## config.mk

```make
export PLATFORM = asap7
export DESIGN_NAME = mux2_stim_sequencer
export DESIGN_NICKNAME = d
export VERILOG_FILES = /design/src/rtl/mux2_stim_sequencer.sv
export SDC_FILE = /design/constraint.sdc
export NUM_CORES = 1
export LEC_CHECK = 0
export ABC_AREA = 1
export BUFFER_PORTS_ARGS = -buffer_cell BUFx2_ASAP7_75t_R
export CAP_MARGIN = 10
export CELL_PAD_IN_SITES_DETAIL_PLACEMENT = 1
export CELL_PAD_IN_SITES_GLOBAL_PLACEMENT = 1
export CORE_AREA = 1.5 1.5 6.8 7
export CORNER = TC
export CTS_BUF_LIST = BUFx16f_ASAP7_75t_R
export DETAILED_ROUTE_END_ITERATION = 10
export DIE_AREA = 0 0 8.3 8.5
export PLACE_DENSITY_LB_ADDON = 0.1
export SETUP_SLACK_MARGIN = 10.0
export SLEW_MARGIN = 10
export SYNTH_ARGS = -nofsm -noshare
export SYNTH_HDL_FRONTEND = slang
export SYNTH_SLANG_ARGS = --single-unit
```

## constraint.sdc

```tcl
# times in ps, capacitances in fF
create_clock -name clk -period 365 [get_ports clk]
set_input_delay 73 -clock clk [delete_from_list [all_inputs] [get_ports clk]]
set_output_delay 73 -clock clk [all_outputs]
set_load 2 [all_outputs]
```

## src/rtl/mux2_stim_sequencer.sv

```systemverilog
// Clocked, restartable a/b/c stimulus source for Logic_mux2 that counts how many iterations returned y=1.
// Optional feature: define MUX2_STIM_LFSR_EN to replace the alternating pattern with an 8-bit LFSR sequence.
module mux2_stim_sequencer #(
    parameter int         ITERATIONS  = 10,
    parameter int         HOLD_CYCLES = 1,
    parameter logic [7:0] SEED        = 8'hA5
) (
    input  logic                               clk,
    input  logic                               rst,
    input  logic                               start,
    input  logic                               y_in,
    output logic                               a,
    output logic                               b,
    output logic                               c,
    output logic                               busy,
    output logic                               done,
    output logic [$clog2(ITERATIONS+1)-1:0]    iter_cnt,
    output logic [$clog2(ITERATIONS+1)-1:0]    y_ones
);

    localparam int CW = $clog2(ITERATIONS + 1);
    localparam int HW = (HOLD_CYCLES > 1) ? $clog2(HOLD_CYCLES) : 1;
    localparam logic [CW-1:0] ITER_LAST = CW'(ITERATIONS);
    localparam logic [HW-1:0] HOLD_LAST = HW'(HOLD_CYCLES - 1);

    typedef enum logic [1:0] {
        ST_IDLE,
        ST_DRIVE,
        ST_DONE
    } state_t;

    state_t        state;
    state_t        state_next;
    logic [HW-1:0] hold_cnt;
    logic [HW-1:0] hold_next;
    logic [CW-1:0] iter_next;
    logic [CW-1:0] ones_next;
    logic          a_next;
    logic          b_next;
    logic          c_next;
    logic          busy_next;
    logic          done_next;
    logic          last_hold;
    logic          last_iter;
    logic          load_run;
    logic          advance;
    logic [2:0]    first_pat;
    logic [2:0]    step_pat;

    assign last_hold = (hold_cnt == HOLD_LAST);
    assign last_iter = (iter_cnt == ITER_LAST);
    assign load_run  = (state != ST_DRIVE) && start;
    assign advance   = (state == ST_DRIVE) && last_hold && !last_iter;

`ifdef MUX2_STIM_LFSR_EN
    logic [7:0] lfsr;
    logic [7:0] lfsr_next;
    logic [7:0] lfsr_step;
    logic [7:0] seed_load;

    // An all-zero seed would lock the LFSR, so it is replaced by 1.
    assign seed_load = (SEED == 8'h00) ? 8'h01 : SEED;
    assign lfsr_step = {lfsr[6:0], lfsr[7] ^ lfsr[5] ^ lfsr[4] ^ lfsr[3]};
    assign first_pat = seed_load[2:0];
    assign step_pat  = lfsr_step[2:0];

    always_comb begin
        lfsr_next = lfsr;
        if (load_run) begin
            lfsr_next = seed_load;
        end else if (advance) begin
            lfsr_next = lfsr_step;
        end
    end

    always_ff @(posedge clk) begin
        if (rst) begin
            lfsr <= 8'h01;
        end else begin
            lfsr <= lfsr_next;
        end
    end
`else
    logic seed_unused;

    // The upcoming iteration is even exactly when the current one is odd.
    assign first_pat   = 3'b100;
    assign step_pat    = iter_cnt[0] ? 3'b011 : 3'b100;
    assign seed_unused = ^SEED;
`endif

    always_comb begin
        state_next = state;
        case (state)
            ST_IDLE, ST_DONE: begin
                if (start) begin
                    state_next = ST_DRIVE;
                end
            end
            ST_DRIVE: begin
                if (last_hold && last_iter) begin
                    state_next = ST_DONE;
                end
            end
            default: state_next = ST_IDLE;
        endcase
    end

    // Next values of the registered outputs; y_in is sampled only on the final hold cycle.
    always_comb begin
        hold_next = hold_cnt;
        iter_next = iter_cnt;
        ones_next = y_ones;
        a_next    = a;
        b_next    = b;
        c_next    = c;
        busy_next = busy;
        done_next = done;
        case (state)
            ST_IDLE, ST_DONE: begin
                if (start) begin
                    hold_next              = '0;
                    iter_next              = CW'(1);
                    ones_next              = '0;
                    {a_next, b_next, c_next} = first_pat;
                    busy_next              = 1'b1;
                    done_next              = 1'b0;
                end
            end
            ST_DRIVE: begin
                if (last_hold) begin
                    ones_next = y_ones + CW'(y_in);
                    if (last_iter) begin
                        {a_next, b_next, c_next} = 3'b000;
                        busy_next                = 1'b0;
                        done_next                = 1'b1;
                    end else begin
                        hold_next                = '0;
                        iter_next                = iter_cnt + CW'(1);
                        {a_next, b_next, c_next} = step_pat;
                    end
                end else begin
                    hold_next = hold_cnt + HW'(1);
                end
            end
            default: begin
                busy_next = 1'b0;
                done_next = 1'b0;
            end
        endcase
    end

    always_ff @(posedge clk) begin
        if (rst) begin
            state    <= ST_IDLE;
            hold_cnt <= '0;
            iter_cnt <= '0;
            y_ones   <= '0;
            a        <= 1'b0;
            b        <= 1'b0;
            c        <= 1'b0;
            busy     <= 1'b0;
            done     <= 1'b0;
        end else begin
            state    <= state_next;
            hold_cnt <= hold_next;
            iter_cnt <= iter_next;
            y_ones   <= ones_next;
            a        <= a_next;
            b        <= b_next;
            c        <= c_next;
            busy     <= busy_next;
            done     <= done_next;
        end
    end

endmodule

```

## Word-level counts from Yosys, hierarchy flattened

Index checks and enable logic that the tools add are counted.

- Bits in registers: 16
- Input bits: 4
- Output and inout bits: 13
- Logic and storage cells: 60

- Add/subtract/negate cells: 3
- Eq/ne operators: 8
- Mux-type cells: 30
- Bitwise gates (word level): 1
- Reductions and logical operators: 9

Operator list:

| cell | number |
|---|---|
| 4-bit two-way mux | 5 |
| 4-bit case mux with 2 select lines | 2 |
| 1-bit two-way mux | 13 |
| 1-bit case mux with 2 select lines | 6 |
| 2-bit inequality test, second input constant | 4 |
| 3-bit AND reduction | 2 |
| 4-bit by 1-bit adder with 4-bit output | 1 |
| 4-bit by 1-bit adder with 4-bit output, second input constant | 1 |
| 4-bit == test, second input constant | 1 |
| 2-bit two-way mux | 2 |
| 2-bit case mux with 2 select lines | 1 |
| 2-bit AND reduction | 2 |
| 4-bit AND reduction | 1 |
| 3-bit two-way mux | 1 |
| 2-bit by 1-bit == test with 1-bit output, second input constant | 1 |
| 2-bit == test, second input constant | 1 |
| 2-bit zero test | 1 |
| 2-bit by 1-bit inequality test with 1-bit output, second input constant | 1 |
| 2-bit nonzero test | 1 |
| 2-bit OR reduction | 1 |
| 1-bit adder, second input constant | 1 |
| 1-bit logical AND | 1 |
| 1-bit inverter | 1 |

## Depth between registers and ports, before layout

Gate-level depths: netlist of the first run.

- Depth in word-level cells: 4
- Depth in mapped cells: 6
- Mapped depth without buffers: 6

## Worst setup path after synthesis of the first run

Ideal clock, no wire load.

- Path type: register -> register
- From: register iter_cnt[1]
- To: register a
- Library setup time: 21.5 ps
- Data arrival time: 187.4 ps
- Data required time: 343.5 ps
- Path slack: 156.1 ps
- Stages on the path, launching flop included: 7
- Buffers on the path: 0
- Clock period less this slack: 208.9 ps
- Path through: DFFHQNx1 INVx4 NAND2x2 OAI21x1 NAND2x2 NAND2x2 AOI21x1

- Word-level cells in the longest chain between the ends: 4

Ends and longest elaborated chain:

| what | line | text |
|---|---|---|
| start, declared | 17 | `output logic [$clog2(ITERATIONS+1)-1:0] iter_cnt,` |
| start signal, assigned | 167 | `iter_cnt <= iter_next;` |
| 4-bit == test | 51 | `assign last_iter = (iter_cnt == ITER_LAST);` |
| 1-bit two-way mux | 133 | `if (last_iter) begin` |
| 1-bit two-way mux | 131 | `if (last_hold) begin` |
| 1-bit case mux with 2 select lines | 119 | `case (state)` |
| end signal, assigned | 169 | `a <= a_next;` |
| end, declared | 12 | `output logic a,` |

No other way between the ends. The select of a mux whose other input is x is not followed.
A chain may end at the register's enable or synchronous reset.

## Worst setup path in the final report of the first run

- From: register iter_cnt[0]
- To: output iter_cnt[0]

No word-level cell between the ends.

==> impl_metrics.env, run 1 <==
export IMPL_grt_pass1_vias=790
export IMPL_finalSetupViolations=0
export IMPL_gr_usage_all_layers=0.0386
export IMPL_period_minus_slack_ps=240
export IMPL_htree_levels=1
export IMPL_crit_arrival_ps=167
export IMPL_cp_required_ps=292
export IMPL_die_height_um=8.50
export IMPL_synth_seq_cells=12
export IMPL_place_hpwl_um=169
export IMPL_cp_cell_sequence="INVx2 -> BUFx2"
export IMPL_worst_slack_ps=125
export IMPL_n_fill_cell=196
export IMPL_ys_flop_type="DFFHQNx1"
export IMPL_regArea_um2=3.50
export IMPL_power_density_mw_per_mm2=10100
export IMPL_p_total_mw=0.138
export IMPL_timing_setup_tns_ps=0
export IMPL_utilization=0.511
export IMPL_critPathBufInv=2
export IMPL_cp_max_fo=7
export IMPL_synth_top_area_frac=0.331
export IMPL_n_antenna_cell=0
export IMPL_hold_violations=0
export IMPL_ctsHoldBuffers=0
export IMPL_cp_top_family="flip-flops"
export IMPL_die_x_um=8.30
export IMPL_grt_pass1_wl_um=346
export IMPL_wl_per_cell_um=1.40
export IMPL_worst_skew_pair_late_latency_ps=35
export IMPL_m2_length_um=86
export IMPL_synth_area_um2=10.6
export IMPL_drive_gt1_frac=0.318
export IMPL_yosysMostFrequentCell="DFFHQNx1"
export IMPL_cap_viol_max_count=0
export IMPL_avgSynthCellArea_um2=0.119
export IMPL_ant_nets=0
export IMPL_cts_root_buf="BUFx16f"
export IMPL_drc=0
export IMPL_end_kind="primary output"
export IMPL_crit_type="flop to primary output"
export IMPL_path_clk_slew_ps=9
export IMPL_nNetsFinal=112
export IMPL_stdcell_area_um2=13.7
export IMPL_cts_resized=0
export IMPL_place_inst=141
export IMPL_drt_iter0_markers=11
export IMPL_finalNonFillerCells=145
export IMPL_relSlewSlack=0.750
export IMPL_cp_slowest_cell="DFFHQNx1"
export IMPL_core_area_um2=26.9
export IMPL_cpPeakStageDelay_ps=68
export IMPL_yosys_top_cells_count="DFFHQNx1, NOR2x1, INVx1, NAND2x1, AOI21x1"
export IMPL_multi_input_area_um2=6.14
export IMPL_synth_seq_area_share=0.331
export IMPL_synth_area_leaders="DFFHQNx1, NOR2x1, AOI21x1, NAND2x1, OAI21x1"
export IMPL_fmax_mhz=4160
export IMPL_min_path_type="flop to flop"
export IMPL_postCtsSetupBuffers=0
export IMPL_ys_warnings_count=1
export IMPL_dieArea_um2=70.6
export IMPL_worst_pin_slew_ps=79.9
export IMPL_first_pass_iters=2
export IMPL_tritoncts="done"
export IMPL_place_ws_ps=144
export IMPL_wl_m3_um=88
export IMPL_outcome="complete, no violations"
export IMPL_synthArstFlopShare=0
export IMPL_vdd_drop_max_mv=4.56
export IMPL_clock_sink_count=12
export IMPL_holdWs_ps=66.9
export IMPL_cts_buffers=3
export IMPL_route_vias_total=756
export IMPL_gp_congestion=0.475
export IMPL_rows=19
export IMPL_grt_setup_unrepaired="false"
export IMPL_finalCritPeriodShare=0.658
export IMPL_area_growth_pct=29.8
export IMPL_io_pins=17
export IMPL_syn_inst=89
export IMPL_synth_nets=93
export IMPL_port_buffers=16
export IMPL_via_per_inst=5.21
export IMPL_grt_remaining_overflow=0
export IMPL_setup_worst_path_start_class="flop"
export IMPL_grt_max_degree=10
export IMPL_ys_types=18
export IMPL_finalWirelength_um=203
export IMPL_dr_wl_m4_um=14
export IMPL_initial_utilization=0.393
export IMPL_p_leak_nw=12.2
export IMPL_postPlaceCellArea_um2=12.7
export IMPL_synth_area_leader_cell="DFFHQNx1"
export IMPL_final_max_slew_violation_count=0
export IMPL_fin_skew_ps=1.15
export IMPL_clk_path_buf_depth=2
area by class of cell:
type                    count  share of cell area
well taps                  38              0.0808
inverters                  15              0.0574
flip-flops and latches     12               0.255
repair buffers             16              0.0850
clock buffers               3              0.0701
clock inverters             1             0.00425
multi-input cells          60               0.447
cells by family (layout without fill, tap and decap cells):
group | after synthesis | count (layout) | share of synthesized area
AND/OR/NAND/NOR | 38 | 38 | 0.359
AO/OA/AOI/OAI | 22 | 22 | 0.222
buffers and inverters | 17 | 35 | 0.0883
flip-flops | 12 | 12 | 0.331
routing by layer:
| layer | up-vias | global-route usage | part of all wire |
|---|---|---|---|
| M1 | 317 | - | - |
| M3 | 26 | 0.0719 | 0.43 |
| M2 | 401 | 0.0816 | 0.42 |
| M4 | 12 | 0.0182 | 0.069 |
| M5 | 0 | 0.0177 | 0.064 |
| M7 | - | 0 | 0 |
| M6 | 0 | 0 | 0 |
sequential cells by signal, indices dropped and copies added, names as in the netlist:
| name | cells |
|---|---|
| iter_cnt | 4 |
| y_ones | 4 |
| a | 1 |
| b | 1 |
| busy | 1 |
| state | 1 |
final timing paths:
path,from,endpoint,slack [ps],cells after the start
max reg2reg,iter_cnt[1],iter_cnt[0],147,6
min,y_ones[3],y_ones[3],67,3
min reg2reg,y_ones[3],y_ones[3],67,3
max,iter_cnt[0],iter_cnt[0],125,2
where the power goes:
part           leakage [nW]  switching, mW  total [mW]  internal [mW]
Sequential             2.66        0.00172      0.0432         0.0415
Combinational          7.91         0.0121      0.0185        0.00640
Clock                  1.59         0.0193      0.0767         0.0574
placed cells by master, fill, tap and decap left out:
master	count
NAND3x1	3
OR3x1	4
BUFx2	16
INVx2	4
OA21x2	1
INVx4	2
BUFx16f	3
INVx1	10
NAND2x1	10
NAND2x2	3
AND3x1	1
NOR2x2	1
OAI21x1	6
AO21x1	7
DFFHQNx1	12
NOR2x1	11
AND2x2	4
AOI21x1	8
OR4x1	1
worst reg2reg max path, stage delays in order (launching register included):
cell	delay (ps)
DFFHQNx1	75
INVx4	22
NAND2x2	18
OAI21x1	35
NAND2x2	28
NAND2x2	13
AOI21x1	13
(Power assumes the default switching activity.)
==> inputs of run 2 (changes only) <==
- CORE_AREA: 1.5 1.5 6.8 7 -> 1.5 1.5 7 7.2
- DIE_AREA: 0 0 8.3 8.5 -> 0 0 8.5 8.7
- clock period: 365 -> 220 ps (I/O delays scaled with it)
==> run 2 against run 1 <==
Net effect: register-to-register slack got worse by 130 ps; flip-flop and latch count did not move; clock power rose by 66%; die area rose by 4.8%; power rose by 70%; global-route usage rose by 0.22 points; non-clock buffer count rose by 10; count of clock-buffer cells in the layout did not move; first-iteration DRC count rose by 36%; critical path depth rose by 4; cell area rose by 6.8%; critical path type is now flop to flop; largest cell class unchanged; largest power group unchanged.
==> impl_metrics.env, run 2 (synthesis gave the netlist of run 1 again) <==
export IMPL_final_max_slew_violation_count=0
export IMPL_busiest_layer="M2"
export IMPL_power_density_mw_per_mm2=16000
export IMPL_p_sw_mw=0.0561
export IMPL_cts_buffers=3
export IMPL_clk_path_buf_depth=2
export IMPL_switching_share=0.239
export IMPL_core_area_um2=29.5
export IMPL_grt_max_degree=8
export IMPL_p_leak_nw=13.6
export IMPL_mostFrequentLayoutCell="BUFx2"
export IMPL_finalSetupViolations=0
export IMPL_finalWirelength_um=219
export IMPL_tritoncts="done"
export IMPL_crit_arrival_ps=224
export IMPL_min_to="state[1]"
export IMPL_rows=20
export IMPL_comb_power_share=0.154
export IMPL_gr_usage_all_layers=0.0408
export IMPL_rrSetupSlack_ps=17
export IMPL_reg2reg_depth=6
export IMPL_drc=0
export IMPL_place_ws_ps=12.4
export IMPL_period_minus_slack_ps=203
export IMPL_outcome="complete, no violations"
export IMPL_wl_per_cell_um=1.39
export IMPL_relSlewSlack=0.786
export IMPL_grt_pass1_wl_um=377
export IMPL_initial_utilization=0.359
export IMPL_ant_nets=0
export IMPL_htree_levels=1
export IMPL_place_inst=148
export IMPL_first_pass_iters=2
export IMPL_vdd_drop_max_mv=9.64
export IMPL_nNetsFinal=122
export IMPL_setup_worst_path_start_class="flop"
export IMPL_grtUsagem4=0.0212
export IMPL_place_hpwl_um=178
export IMPL_holdCritStartpoint="rst"
export IMPL_layout_common_cells="BUFx2, DFFHQNx1, NOR2x1"
export IMPL_dr_wl_m4_um=16
export IMPL_n_fill_cell=222
export IMPL_r2r_start="iter_cnt[1]"
export IMPL_fmax_mhz=4930
export IMPL_route_vias_total=766
export IMPL_grt_setup_unrepaired="false"
export IMPL_io_pins=17
export IMPL_regArea_um2=3.50
export IMPL_worst_skew_pair_late_latency_ps=36
export IMPL_port_buffers=16
export IMPL_drive_gt1_frac=0.376
export IMPL_dieArea_um2=74.0
export IMPL_r2r_end="iter_cnt[0]"
export IMPL_finalCritPeriodShare=0.921
export IMPL_clock_sink_count=12
export IMPL_n_antenna_cell=0
export IMPL_drt_iter0_markers=15
export IMPL_crit_type="flop to flop"
export IMPL_finalNonFillerCells=157
export IMPL_worst_pin_slew_ps=68.5
export IMPL_cp_required_ps=241
export IMPL_grt_pass1_vias=812
export IMPL_cap_viol_max_count=0
export IMPL_whs_path_depth=2
export IMPL_m3_usage=0.0743
export IMPL_p_seq_frac=0.304
export IMPL_via_per_inst=4.88
export IMPL_die_height_um=8.70
export IMPL_cp_max_fo=6
export IMPL_timing_setup_tns_ps=0
export IMPL_path_clk_slew_ps=9
export IMPL_hold_violations=0
export IMPL_cts_root_buf="BUFx16f"
export IMPL_m2_length_um=94
export IMPL_die_x_um=8.50
export IMPL_multi_input_area_um2=6.14
export IMPL_end_kind="flop"
export IMPL_fin_skew_ps=1.61
export IMPL_min_path_type="input pin to flop"
export IMPL_wl_m3_um=97
export IMPL_p_int_mw=0.179
export IMPL_top_regs="iter_cnt (4), y_ones (4)"
export IMPL_m2_usage=0.0875
export IMPL_clkPwrFrac=0.542
export IMPL_grt_remaining_overflow=0
export IMPL_gp_congestion=0.478
export IMPL_worst_slack_ps=17.3
export IMPL_holdWs_ps=25.3
export IMPL_area_growth_pct=38.6
==> run 2: critical path, stage by stage (launching register included) <==
cell and delay, ps:
DFFHQNx1 62, INVx4 20, NAND2x2 13, OAI21x1 38, BUFx3 31, NAND3x1 10, AOI21x1 12
==> run 2: power by group through the flow <==
stage	clock network (mW)	registers [mW]	logic, mW
3_3_place_gp	0	0.0727	0.0326
4_1_cts	0.128	0.0715	0.0355
2_1_floorplan	0	0.0727	0.0250
5_1_grt	0.131	0.0716	0.0384
6_report	0.127	0.0714	0.0363
3_5_place_dp	0	0.0727	0.0328
==> run 2: routing by layer <==
metal,vias up,share of wire
M1,337,-
M2,389,0.43
M3,29,0.44
M4,11,0.073
M5,0,0.046
M6,0,0
M7,-,0
==> run 2: per-stage QoR <==
stage,utilization,cell area [um^2],power (mW)
2_1_floorplan,-,10.6,0.0977
3_3_place_gp,0.448,13.2,0.105
3_5_place_dp,0.448,13.2,0.106
4_1_cts,0.492,14.5,0.235
5_1_grt,0.498,14.7,0.241
6_report,0.498,14.7,0.235
==> run 2: how the worst max path moves through the flow <==
stage | start | to | slack [ps]
detailed placement | state[1] | iter_cnt[0] | 12
finish | iter_cnt[1] | iter_cnt[0] | 17
CTS | state[1] | a | 16
floorplan | iter_cnt[1] | a | 11
global route | iter_cnt[1] | iter_cnt[0] | 11
global placement | state[1] | a | 15
==> run 2: layout make-up <==
class / instances / area share
clock buffers: 3 / 0.0657
clock inverters: 1 / 0.00398
inverters: 15 / 0.0537
multi-input cells: 60 / 0.419
flip-flops and latches: 12 / 0.239
well taps: 40 / 0.0796
repair buffers: 26 / 0.139
==> run 2: what timing repair did <==
item                                    CTS  global route
pin swaps                                 0             0
setup buffers                             3             2
hold buffers                              0             0
resized for setup                         0             0
endpoints found under the setup margin    1             2
